`src/rtl/mips_cpu_mem_arbiter_if.sv`:
```
// Requester-side and Avalon-MM-side signals of the I/D memory arbiter.
// The slave modport is the arbiter's view; master is the CPU/memory environment.
interface mips_cpu_mem_arbiter_if #(
  parameter int ADDR_W = 32,
  parameter int DATA_W = 32
);
  logic                  i_req;
  logic [ADDR_W-1:0]     i_addr;
  logic [DATA_W-1:0]     i_rdata;
  logic                  i_ack;
  logic                  d_req;
  logic                  d_write;
  logic [ADDR_W-1:0]     d_addr;
  logic [DATA_W-1:0]     d_wdata;
  logic [DATA_W/8-1:0]   d_be;
  logic [DATA_W-1:0]     d_rdata;
  logic                  d_ack;
  logic [ADDR_W-1:0]     avm_address;
  logic                  avm_read;
  logic                  avm_write;
  logic [DATA_W-1:0]     avm_writedata;
  logic [DATA_W/8-1:0]   avm_byteenable;
  logic                  avm_waitrequest;
  logic [DATA_W-1:0]     avm_readdata;

  modport slave (
    input  i_req, i_addr, d_req, d_write, d_addr, d_wdata, d_be,
           avm_waitrequest, avm_readdata,
    output i_rdata, i_ack, d_rdata, d_ack,
           avm_address, avm_read, avm_write, avm_writedata, avm_byteenable
  );

  modport master (
    output i_req, i_addr, d_req, d_write, d_addr, d_wdata, d_be,
           avm_waitrequest, avm_readdata,
    input  i_rdata, i_ack, d_rdata, d_ack,
           avm_address, avm_read, avm_write, avm_writedata, avm_byteenable
  );
endinterface

```
`src/rtl/mips_cpu_mem_arbiter.sv`:
```
// Shares one Avalon-MM master between instruction fetch and data access.
// MIPS_CPU_ARB_ROUND_ROBIN_EN: alternate priority on contention (default: D over I).
module mips_cpu_mem_arbiter #(
  parameter int ADDR_W = 32,
  parameter int DATA_W = 32
) (
  input  logic                  clk,
  input  logic                  reset,
  mips_cpu_mem_arbiter_if.slave bus
);

  typedef enum logic [1:0] {IDLE, BUSY_I, BUSY_D} state_t;
  state_t state;

  logic i_elig, d_elig, grant_d;

  // A requester still sees its ack this cycle; ignoring it avoids a re-issue.
  assign i_elig = bus.i_req & ~bus.i_ack;
  assign d_elig = bus.d_req & ~bus.d_ack;

`ifdef MIPS_CPU_ARB_ROUND_ROBIN_EN
  logic last_d;
  assign grant_d = d_elig & (~i_elig | ~last_d);
`else
  assign grant_d = d_elig;
`endif

  always_ff @(posedge clk) begin
    if (reset) begin
      state              <= IDLE;
      bus.avm_read       <= 1'b0;
      bus.avm_write      <= 1'b0;
      bus.avm_address    <= '0;
      bus.avm_writedata  <= '0;
      bus.avm_byteenable <= '0;
      bus.i_ack          <= 1'b0;
      bus.d_ack          <= 1'b0;
      bus.i_rdata        <= '0;
      bus.d_rdata        <= '0;
`ifdef MIPS_CPU_ARB_ROUND_ROBIN_EN
      last_d             <= 1'b0;
`endif
    end else begin
      bus.i_ack <= 1'b0;
      bus.d_ack <= 1'b0;
      case (state)
        IDLE: begin
          if (grant_d) begin
            bus.avm_address    <= {bus.d_addr[ADDR_W-1:2], 2'b00};
            bus.avm_read       <= ~bus.d_write;
            bus.avm_write      <= bus.d_write;
            bus.avm_writedata  <= bus.d_wdata;
            bus.avm_byteenable <= bus.d_be;
            state              <= BUSY_D;
`ifdef MIPS_CPU_ARB_ROUND_ROBIN_EN
            last_d             <= 1'b1;
`endif
          end else if (i_elig) begin
            bus.avm_address    <= {bus.i_addr[ADDR_W-1:2], 2'b00};
            bus.avm_read       <= 1'b1;
            bus.avm_write      <= 1'b0;
            bus.avm_byteenable <= '1;
            state              <= BUSY_I;
`ifdef MIPS_CPU_ARB_ROUND_ROBIN_EN
            last_d             <= 1'b0;
`endif
          end
        end
        BUSY_I: begin
          if (!bus.avm_waitrequest) begin
            bus.avm_read <= 1'b0;
            bus.i_rdata  <= bus.avm_readdata;
            bus.i_ack    <= 1'b1;
            state        <= IDLE;
          end
        end
        BUSY_D: begin
          if (!bus.avm_waitrequest) begin
            if (bus.avm_read) bus.d_rdata <= bus.avm_readdata;
            bus.avm_read  <= 1'b0;
            bus.avm_write <= 1'b0;
            bus.d_ack     <= 1'b1;
            state         <= IDLE;
          end
        end
        default: state <= IDLE;
      endcase
    end
  end

endmodule

```
`src/flat_wrapper.sv`:
```
// flat-port wrapper written by rule: the top's interface ports become plain ports
module mips_cpu_mem_arbiter_flat 
#(
  parameter int ADDR_W = 32,
  parameter int DATA_W = 32
)
  (clk, reset, bus_i_req, bus_i_addr, bus_d_req, bus_d_write, bus_d_addr, bus_d_wdata, bus_d_be, bus_avm_waitrequest, bus_avm_readdata, bus_i_rdata, bus_i_ack, bus_d_rdata, bus_d_ack, bus_avm_address, bus_avm_read, bus_avm_write, bus_avm_writedata, bus_avm_byteenable);
  mips_cpu_mem_arbiter_if #(.ADDR_W(ADDR_W), .DATA_W(DATA_W)) bus_i ();
  input  logic clk;
  input  logic reset;
  input wire logic [$bits(bus_i.i_req)-1:0] bus_i_req;
  input wire logic [$bits(bus_i.i_addr)-1:0] bus_i_addr;
  input wire logic [$bits(bus_i.d_req)-1:0] bus_d_req;
  input wire logic [$bits(bus_i.d_write)-1:0] bus_d_write;
  input wire logic [$bits(bus_i.d_addr)-1:0] bus_d_addr;
  input wire logic [$bits(bus_i.d_wdata)-1:0] bus_d_wdata;
  input wire logic [$bits(bus_i.d_be)-1:0] bus_d_be;
  input wire logic [$bits(bus_i.avm_waitrequest)-1:0] bus_avm_waitrequest;
  input wire logic [$bits(bus_i.avm_readdata)-1:0] bus_avm_readdata;
  output wire logic [$bits(bus_i.i_rdata)-1:0] bus_i_rdata;
  output wire logic [$bits(bus_i.i_ack)-1:0] bus_i_ack;
  output wire logic [$bits(bus_i.d_rdata)-1:0] bus_d_rdata;
  output wire logic [$bits(bus_i.d_ack)-1:0] bus_d_ack;
  output wire logic [$bits(bus_i.avm_address)-1:0] bus_avm_address;
  output wire logic [$bits(bus_i.avm_read)-1:0] bus_avm_read;
  output wire logic [$bits(bus_i.avm_write)-1:0] bus_avm_write;
  output wire logic [$bits(bus_i.avm_writedata)-1:0] bus_avm_writedata;
  output wire logic [$bits(bus_i.avm_byteenable)-1:0] bus_avm_byteenable;
  assign bus_i.i_req = bus_i_req;
  assign bus_i.i_addr = bus_i_addr;
  assign bus_i.d_req = bus_d_req;
  assign bus_i.d_write = bus_d_write;
  assign bus_i.d_addr = bus_d_addr;
  assign bus_i.d_wdata = bus_d_wdata;
  assign bus_i.d_be = bus_d_be;
  assign bus_i.avm_waitrequest = bus_avm_waitrequest;
  assign bus_i.avm_readdata = bus_avm_readdata;
  assign bus_i_rdata = bus_i.i_rdata;
  assign bus_i_ack = bus_i.i_ack;
  assign bus_d_rdata = bus_i.d_rdata;
  assign bus_d_ack = bus_i.d_ack;
  assign bus_avm_address = bus_i.avm_address;
  assign bus_avm_read = bus_i.avm_read;
  assign bus_avm_write = bus_i.avm_write;
  assign bus_avm_writedata = bus_i.avm_writedata;
  assign bus_avm_byteenable = bus_i.avm_byteenable;
  mips_cpu_mem_arbiter #(.ADDR_W(ADDR_W), .DATA_W(DATA_W)) u_core (.clk(clk), .reset(reset), .bus(bus_i));
endmodule
```
`config.mk`:
```
export PLATFORM = asap7
export DESIGN_NAME = mips_cpu_mem_arbiter_flat
export DESIGN_NICKNAME = d
export VERILOG_FILES = /design/src/rtl/mips_cpu_mem_arbiter_if.sv /design/src/rtl/mips_cpu_mem_arbiter.sv /design/src/flat_wrapper.sv
export SDC_FILE = /design/constraint.sdc
export NUM_CORES = 1
export LEC_CHECK = 0
export ABC_AREA = 1
export BUFFER_PORTS_ARGS = -buffer_cell BUFx2_ASAP7_75t_R
export CORE_MARGIN = 3
export CORE_UTILIZATION = 55
export CORNER = TC
export DETAILED_ROUTE_END_ITERATION = 12
export PLACE_DENSITY = 0.88
export SLEW_MARGIN = 20
export SYNTH_ARGS = -nofsm -noshare
export SYNTH_HDL_FRONTEND = slang
export SYNTH_SLANG_ARGS = --single-unit
```
`constraint.sdc`:
```
# times in ps, capacitances in fF
create_clock -name clk -period 467 [get_ports clk]
set_input_delay 70.05 -clock clk [delete_from_list [all_inputs] [get_ports clk]]
set_output_delay 70.05 -clock clk [all_outputs]
set_load 2 [all_outputs]
```
==> results of run 1 <==
[power by group]
group / internal [mW] / total (mW) / switching (mW)
clock network: 0.243 / 0.384 / 0.141
registers: 0.383 / 0.397 / 0.0132
logic: 0.0893 / 0.193 / 0.104
total: 0.716 / 0.974 / 0.257
[sequential cells by signal (all words and copies together) (netlist names)]
| register | cells |
|---|---|
| u_core.bus.d_rdata | 32 |
| u_core.bus.avm_address | 30 |
| u_core.bus.avm_write | 1 |
| u_core.state | 2 |
| u_core.bus.i_ack | 1 |
| u_core.bus.avm_read | 1 |
| u_core.bus.avm_byteenable | 4 |
| u_core.bus.i_rdata | 32 |
| u_core.bus.d_ack | 1 |
| u_core.bus.avm_writedata | 32 |
[how the worst min path moves through the flow]
stage / slack, ps / depth (start not counted) / from / endpoint
after floorplan: 51 / 1 / u_core.bus.i_rdata[0] / u_core.bus.i_rdata[0]
after global placement: 52 / 1 / u_core.bus.i_rdata[18] / u_core.bus.i_rdata[18]
after detailed placement: 53 / 1 / u_core.bus.i_rdata[24] / u_core.bus.i_rdata[24]
after CTS: 7 / 2 / bus_d_wdata[20] / u_core.bus.avm_writedata[20]
after global routing: 4 / 2 / bus_d_wdata[14] / u_core.bus.avm_writedata[14]
final: 9 / 2 / bus_d_wdata[16] / u_core.bus.avm_writedata[16]
[layer usage]
metal  wire length, um  vias up
M2                 772     3318
M3                 910      503
M5                 299        0
M6                   0        0
M4                 522      164
M1                   -     2819
M7                   0        -
[worst max-delay path, stage by stage, from the launching register on]
cell	delay, ps
DFFHQNx1	61
NAND2x2	53
NOR2x1	32
INVx1	103
OA21x2	50
[per-stage QoR]
step                power (mW)  instance area (sq um)
finish                   0.974                    118
global route              1.00                    118
CTS                      0.980                    118
detailed placement       0.602                    112
global placement         0.599                    112
floorplan                0.542                   93.0
[cells in the final DEF, fill, tap and decap left out, types with 3 or more instances in the layout]
| cell | count |
|---|---|
| AO21x1 | 60 |
| BUFx3 | 5 |
| AND2x2 | 33 |
| OAI21x1 | 36 |
| BUFx10 | 21 |
| INVx3 | 6 |
| DFFHQNx1 | 136 |
| AOI21x1 | 36 |
| AND3x1 | 31 |
| NOR2x2 | 29 |
| OR3x1 | 3 |
| OA21x2 | 64 |
| INVx1 | 171 |
| BUFx2 | 268 |
| NAND2x1 | 64 |
| NOR2x1 | 37 |
| AOI221x1 | 4 |
| NAND2x2 | 4 |
[cell families (layout without fill, tap and decap cells)]
kind of cell	Yosys count	in the layout	synth area share, %
buffers and inverters	224	482	13.1
other	1	2	0.0471
AO/OA/AOI/OAI	200	200	22.6
XOR/XNOR	1	1	0.173
flip-flops	136	136	42.7
AND/OR/NAND/NOR	204	204	21.4
[area by class of cell]
type / count / area (sq um)
multi-input cells: 405 / 41.1
clock buffers: 26 / 5.37
flip-flops and latches: 136 / 39.7
tie cells: 2 / 0.0875
clock inverters: 6 / 0.510
fillers: 855 / 46.9
repair buffers: 274 / 20.3
inverters: 176 / 7.83
well taps: 94 / 2.74
==> metrics, run 1 <==
Main synth FF type DFFHQNx1; post-cts resize count 0; Post-synth ARST share 0%; TritonCTS Buffers 17; crit path from u_core.bus.d_ack; routability cong. 0.539; post-synthesis cell count 766; Tcrit/Tclk final 70.4%; outcome complete, no violations; top-count cell post-synth INVx1; fraction of layout cells with a size suffix above 1 between 40% and 50%; first-pass GRT wire length between 3000 and 4000 um; Slew HR between 20 and 30%; R2R Setup Slk 138 ps; Initial Util 56.5%; Setup Viol. Count Final 0; Final ANT Viol Nets 0; crit path kind reg2reg; diodes inserted 0; clk slew on worst S/H paths 16 ps; Post-CTS Hold Fix Bufs 0; register area share after synthesis 42.7%; core area 164 sq um; clock latency on the worst-skew pair 81 ps; Yosys top cell area share between 40% and 50%; HPWL Detailed between 2000 and 2500 um; CTS Sinks 136; flops & latches, synth 136; Die X 19.0 um; Worst setup EP type flip-flop; CTS tree done; synth warn 1; reg2reg end u_core.bus.avm_writedata[31]; largest cells by area after synthesis DFFHQNx1 (43%), INVx1 (8.1%), OA21x2 (7.0%); mean area per synthesized cell 0.121 sq um; First DRT Iteration DRCs 146; gr usage total 8.27%; Ports 274; final setup TNS 0 ps; clock root buffer master BUFx4; top cells by count, synth INVx1 (172), DFFHQNx1 (136), NAND2x1 (64), OA21x2 (64), AO21x1 (60); Final min period 329 ps; largest net degree at the start of global routing 68; hold_ws 9.23 ps; Post-Route Skew a little under 4 ps; final net count 1150; setup ws final around 140 ps; Die H around 19 um; CP arrival 396 ps; CTS max path bufs 2; per-cell routed wire length 2.24 um; Finished Layout Cells 1119; Post-Place Setup Slack roughly 120 ps; Congestion Overflow GR 0; Cell Pwr Density ~8300 mW/mm^2; DRT Wirelength 2510 um; Leak 106 nW; Setup Fix Bufs, Post-CTS 0; drt first pass iters 4; GR Util M4 8.38%; RSZ-0062 raised after global routing no; synthesis-to-finish area growth 26.4%; Worst Setup EP u_core.bus.avm_writedata[31]; Final Slew Violations 0; placed insts 1087; Die ar. 361 sq um; Hold WC Path Type in2reg; Yosys cell types 25; GRT M3 Usage 12.7%; Fin. Hold Viols 0; vias 6804; Yosys top cell by area DFFHQNx1; FF-to-FF Start u_core.bus.d_ack; worst-case reg-to-reg path depth 4; M2 usage in global routing 14.5%; vias in the first global route 6659; Row Count 47; max cap viols 0; Top Usage Layer GRT M2; FMAX 3.04 GHz; Final Util 71.5%; Port Buffers about 270; critical path launch point type flip-flop; DRC 0; synthesized area 92.9 sq um; peak supply drop 2840 uV; CP Max Fanout 32; pin slew with the least headroom to its limit 229 ps; Max H-tree Level 4; Vias/cell 6.08; critical path required time between 500 and 600 ps
No activity file was read; power rests on OpenSTA's default activity.
==> inputs of run 2 (changes only) <==
--- a/config.mk
+++ b/config.mk
@@ -5,13 +5,13 @@
 export SDC_FILE = /design/constraint.sdc
 export NUM_CORES = 1
 export LEC_CHECK = 0
-export ABC_AREA = 1
+export ABC_AREA = 0
 export BUFFER_PORTS_ARGS = -buffer_cell BUFx2_ASAP7_75t_R
 export CORE_MARGIN = 3
-export CORE_UTILIZATION = 55
+export CORE_UTILIZATION = 45
 export CORNER = TC
 export DETAILED_ROUTE_END_ITERATION = 12
-export PLACE_DENSITY = 0.88
+export PLACE_DENSITY = 0.78
 export SLEW_MARGIN = 20
 export SYNTH_ARGS = -nofsm -noshare
 export SYNTH_HDL_FRONTEND = slang
==> constraint.sdc (replaced) <==
# times in ps, capacitances in fF
create_clock -name clk -period 270 [get_ports clk]
set_input_delay 40.5 -clock clk [delete_from_list [all_inputs] [get_ports clk]]
set_output_delay 40.5 -clock clk [all_outputs]
set_load 2 [all_outputs]
==> run 2 against run 1 <==
Compared with the run above:
- utilization fell by 10 points
- clock-buffer cell count fell by 4
- hold slack got worse by 2.3 ps
- global-route usage is 0.71 points lower
- total power increased by 67%
- wire length increased by 1.1%
- clock skew is 0.64 ps higher
- sequential share of layout area grew 1.2 points
- non-clock buffer count rose by 50
- combinational power up 56%
- critical endpoint is now u_core.bus.avm_writedata[25]
- largest power group unchanged
- highest routed layer unchanged
==> metrics, run 2 <==
FF-to-FF Start u_core.bus.d_ack; DRT Wirelength 2530 um; largest net degree at the start of global routing slightly below 70; clock latency on the worst-skew pair 82 ps; worst-case reg-to-reg path depth 5; Die X 19.8 um; critical path launch point type flip-flop; CP arrival about 330 ps; Port Buffers 267; register area share after synthesis a little under half; CTS max path bufs 2; crit path kind reg2reg; Cell Pwr Density 14300 mW/mm^2; HPWL Detailed just under 2000 um; crit path from u_core.bus.d_ack; Final ANT Viol Nets 0; Hold WC Path Type in2reg; Initial Util 46.3%; DRT M2 WL approximately 830 um; Yosys top cell by area DFFHQNx1; DRC 0; DR top layer M5; Post-Route Skew 4.61 ps; Final Slew Violations 0; Top Registers u_core.bus.avm_writedata x32, u_core.bus.d_rdata x32, u_core.bus.i_rdata x32; reg2reg end u_core.bus.avm_writedata[25]; flops & latches, synth 136; Largest stage delay, worst path 70 ps; Yosys cell types 27; Leak 107 nW; Setup Viol. Count Final 0; Ports around 270; Congestion Overflow GR 0; top-count cell post-synth INVx1; RSZ-0062 raised after global routing no; Worst setup EP type flip-flop; final net count 1105; peak supply drop 5590 uV; synthesized area approximately 86 sq um; vias roughly 6800; max cap viols 0; gr usage total under 10%; per-cell routed wire length 2.34 um; Vias/cell approximately 6.3; first-pass GRT wire length 3680 um; pin slew with the least headroom to its limit 111 ps; core area roughly 190 sq um; CP Max Fanout 32; most frequent cells in the layout BUFx2 (307), INVx1 (143), DFFHQNx1 (136); final setup TNS 0 ps; CTS tree done; Fin. Hold Viols 0; M4 wire length 494 um; Tot Pwr 1.63 mW; fraction of layout cells with a size suffix above 1 53.6%; synthesis-to-finish area growth 31.9%; clock root buffer master BUFx4; cell family contributing the most delay on the critical path simple AND/OR/NAND/NOR gates; synth warn 1; clk slew on worst S/H paths 16 ps; post-synthesis cell count 680; routability cong. around 0.54; top cells by count, synth INVx1 (144), DFFHQNx1 (136), OA211x2 (126); Tcrit/Tclk final 95.7%; Final min period 258 ps; Yosys top cell area share between 40 and 50%; Slew HR around two thirds; DR WL M3 around 960 um; Worst Setup EP u_core.bus.avm_writedata[25]; Max stage delay cell, worst path OR3x4; Max H-tree Level 4; outcome complete, no violations; Main synth FF type DFFHQNx1; FMAX approximately 3.9 GHz; drt first pass iters 4; Post-synth ARST share 0%; Bufs and invs on worst path 1; critical-path cell list BUFx3 > NAND2x2 > OR3x4 > OR2x2 > OA211x2; CTS Sinks 136; commonest non-fill, non-tap cell in the layout BUFx2; Row Count 50; First DRT Iteration DRCs 193; diodes inserted 0; Crit. path cell count 5; TritonCTS Buffers 17; Die H 19.8 um; mean area per synthesized cell 0.127 sq um; R2R Setup Slk 12 ps; largest cells by area after synthesis DFFHQNx1 (46%), OA211x2 (17%), NAND2x1 (9.7%); critical path required time 344 ps; vias in the first global route roughly 6500; Die ar. 393 sq um; hold_ws 6.95 ps
## run 2: changes by cell type in the layout (fill, tap and decap cells not counted), moves of 6 or more
cell,change
OA211x2,+126
INVx1,-28
NAND2x1,+31
OR2x2,+32
OAI21x1,-36
BUFx6f,+6
OA21x2,-61
AOI21x1,-36
BUFx2,+39
AO21x1,-28
NOR2x2,-29
AND2x2,-32
NOR2x1,-34
## run 2: layer usage
layer  vias to the layer above  global-route usage, %
M7                           -                      0
M6                           0                      0
M5                           0                   4.26
M4                         149                   7.43
M3                         502                   12.2
M2                        3397                   14.1
M1                        2767                      -
## run 2: timing repair
action / 4_1_cts / 5_1_grt
cloned: 0 / 1
endpoints found under the hold margin: 72 / 2
hold buffers: 39 / 1
resized for setup: 3 / 3
setup buffers: 1 / 0
endpoints found under the setup margin: 1 / 1
## run 2: cell families after synthesis
logic type | after synthesis | synth area share (%)
AOI/OAI and AO/OA | 166 | 21.5
xor gates and xnor gates | 1 | 0.186
buffers and inverters | 202 | 14.1
DFF | 136 | 46.1
other | 1 | 0.0508
and+or+nand+nor | 174 | 18.1
## run 2: how the worst min path moves through the flow
stage | from | end | slack [ps] | cells after the start
3_5_place_dp | u_core.bus.avm_byteenable[0] | u_core.bus.avm_byteenable[0] | 68 | 2
4_1_cts | reset | u_core.bus.i_ack | 0.6 | 3
3_3_place_gp | u_core.bus.avm_byteenable[2] | u_core.bus.avm_byteenable[2] | 69 | 2
6_report | bus_avm_readdata[17] | u_core.bus.i_rdata[17] | 7 | 3
2_1_floorplan | bus_avm_waitrequest | u_core.bus.d_ack | 54 | 2
5_1_grt | bus_avm_readdata[18] | u_core.bus.d_rdata[18] | 0.07 | 3
## run 2: where the power goes
group | internal [mW] | total [mW] | leakage [nW] | switching, mW
Combinational | 0.158 | 0.302 | 68.7 | 0.144
Clock | 0.378 | 0.640 | 8.12 | 0.262
Sequential | 0.662 | 0.687 | 30.4 | 0.0249
## run 2: through the flow
stage | area, sq um | instances | utilization, % | setup slack [ps]
2_1_floorplan | 86.1 | 681 | - | 40.6
3_3_place_gp | 104 | 1006 | 56.2 | 21.5
3_5_place_dp | 104 | 1006 | 56.2 | 18.0
4_1_cts | 113 | 1078 | 60.9 | 9.29
5_1_grt | 114 | 1080 | 61.1 | 0.605
6_report | 114 | 1080 | 61.1 | 11.7
## run 2: final cells by class
type / count / area, sq um
Fill cell: 995 / 72.3
Sequential cell: 136 / 39.7
Multi-Input combinational cell: 341 / 34.3
Timing Repair Buffer: 324 / 24.4
Inverter: 145 / 6.37
Clock buffer: 22 / 4.64
Tap cell: 100 / 2.92
Clock inverter: 10 / 1.17
Tie cell: 2 / 0.0875
## run 2: tightest hold or removal path, delay by kind of cell
family	cells	cell delay, ps
buffers and inverters	2	33
AOI/OAI and AO/OA	1	30
==> inputs of run 3 (changes only) <==
--- a/config.mk
+++ b/config.mk
@@ -5,10 +5,10 @@
 export SDC_FILE = /design/constraint.sdc
 export NUM_CORES = 1
 export LEC_CHECK = 0
-export ABC_AREA = 0
+export ABC_AREA = 1
 export BUFFER_PORTS_ARGS = -buffer_cell BUFx2_ASAP7_75t_R
 export CORE_MARGIN = 3
-export CORE_UTILIZATION = 45
+export CORE_UTILIZATION = 46
 export CORNER = TC
 export DETAILED_ROUTE_END_ITERATION = 12
 export PLACE_DENSITY = 0.78
==> run 3 against run 2 <==
Compared with the run above:
- cell area rose by 14%
- clock-buffer cell count rose by 5
- combinational power rose by 25%
- critical path type unchanged
- largest cell class is now multi-input gates
- largest power group is now the clock network
- highest routed layer unchanged
==> metrics, run 3 (synthesis gave the netlist of run 1 again) <==
DRT Wirelength 2800 um; reg2reg end u_core.bus.d_rdata[29]; post-cts resize count 0; gr usage total 8.03%; CTS Sinks 136; First DRT Iteration DRCs 181; CP Max Fanout 38; largest net degree at the start of global routing 68; Max stage delay cell, worst path DFFHQNx1; HPWL Detailed 2050 um; clock root buffer master BUFx4; most frequent cells in the layout BUFx2 (409), INVx1 (171), DFFHQNx1 (136); Largest stage delay, worst path 77 ps; sequential cell area 39.7 sq um; Final min period approximately 250 ps; Die X between 20 and 25 um; Post-Route Skew 4.10 ps; DRC 0; vias ~7600; FMAX 3.97 GHz; Worst setup EP type flip-flop; pin slew with the least headroom to its limit 189 ps; critical-path cell list INVx4 > NAND2x2 > NOR2x2 > NAND2x2 > BUFx6f > AND2x2 > NOR2x2; synthesis-to-finish area growth 39.1%; FF-to-FF Start u_core.state[1]; drt first pass iters 6; Ports around 270; first-pass GRT wire length between 4000 and 5000 um; Setup Viol. Count Final 0; CP arrival roughly 330 ps; cell family contributing the most delay on the critical path simple AND/OR/NAND/NOR gates; Die ar. ~400 sq um; Cell Pwr Density 13700 mW/mm^2; Multi-input gate area ~40 sq um; max cap viols 0; Hold WC Path Type in2reg; critical path required time between 300 and 400 ps; core area 195 sq um; Vias/cell roughly 6; clock latency on the worst-skew pair 82 ps; min-delay src reset; Slew HR 40.9%; diodes inserted 0; critical path launch point type flip-flop; Initial Util between 40% and 50%; clk slew on worst S/H paths 15 ps; CTS max path bufs 2; per-cell routed wire length 2.19 um; vias in the first global route around 7400; # fillers 943; Die H a little over 20 um; worst-case reg-to-reg path depth 7; R2R Setup Slk 18 ps; Worst Hold End u_core.bus.i_rdata[28]; TritonCTS Buffers 17; Setup Fix Bufs, Post-CTS 0; fraction of layout cells with a size suffix above 1 50.3%; crit path kind reg2reg; commonest non-fill, non-tap cell in the layout BUFx2; Bufs and invs on worst path 2; Top Registers u_core.bus.avm_writedata x32, u_core.bus.d_rdata x32, u_core.bus.i_rdata x32; Tcrit/Tclk final between 90% and 100%; Final Slew Violations 0; crit path from u_core.state[1]; Final ANT Viol Nets 0; Row Count 51; CTS tree done; Port Buffers 267; Fin. Hold Viols 0; RSZ-0062 raised after global routing no; Final Util 66.4%; peak supply drop 4650 uV; final setup TNS 0 ps; Max H-tree Level 4; Hold Path Cell Cnt 4; Leak between 100 and 150 nW; final net count 1297; routability cong. 0.530; Congestion Overflow GR 0; outcome complete, no violations
==> run 3: changes by cell type in the layout (fill, tap and decap cells not counted), moves of 28 or more <==
cell / before / now
AND2x2: 1 / 33
AO21x1: 32 / 60
AOI21x1: 0 / 36
BUFx2: 307 / 409
INVx1: 143 / 171
NAND2x1: 95 / 64
NOR2x1: 3 / 37
NOR2x2: 0 / 29
OA211x2: 126 / 0
OA21x2: 3 / 64
OAI21x1: 0 / 36
OR2x2: 32 / 0
==> run 3: layout make-up <==
cell class | count | share of cell area (%)
Clock buffer | 27 | 4.49
Clock inverter | 5 | 0.327
Inverter | 176 | 6.05
Multi-Input combinational cell | 405 | 31.8
Sequential cell | 136 | 30.7
Tap cell | 102 | 2.30
Tie cell | 2 | 0.0677
Timing Repair Buffer | 421 | 24.3
==> run 3: where the power goes <==
part           total [mW]  switching [mW]  internal (mW)
Clock               0.704           0.247          0.456
Sequential          0.686          0.0228          0.663
Combinational       0.376           0.193          0.183
Total                1.77           0.463           1.30
==> run 3: what timing repair did <==
action / CTS / global route
endpoints found under the hold margin: 104 / 7
hold buffers: 134 / 7
endpoints found under the setup margin: 0 / 0
==> run 3: stage by stage <==
stage	area (sq um)	instances	power (mW)	hold slack, ps	setup WS [ps]
after floorplan	93.0	767	0.938	47.4	40.4
after global placement	113	1101	1.04	52.6	27.8
after detailed placement	113	1101	1.04	53.1	25.8
after CTS	129	1267	1.77	0.0305	24.5
after global routing	129	1274	1.81	0.190	14.0
final	129	1274	1.77	2.92	18.4
==> run 3: routing by layer <==
layer  vias to the layer above  wire (um)  GRT usage, %
M3                         564       1120          13.4
M5                           0        262          4.65
M1                        3113          -             -
M6                           0          0             0
M7                           -          0             0
M4                         166        526          7.62
M2                        3782        886          14.5
==> run 3: worst min-delay path, delay by kind of cell <==
kind,cells,cell delay [ps]
buf+inv,2,37
compound gates,2,22
==> run 3: how the worst max path moves through the flow <==
stage	endpoint	cells past startpoint
5_1_grt	u_core.bus.avm_address[28]	5
6_report	u_core.bus.d_rdata[29]	7
3_3_place_gp	u_core.bus.d_rdata[1]	7
3_5_place_dp	u_core.bus.d_rdata[0]	7
4_1_cts	u_core.bus.d_rdata[0]	7
2_1_floorplan	u_core.bus.d_rdata[0]	7
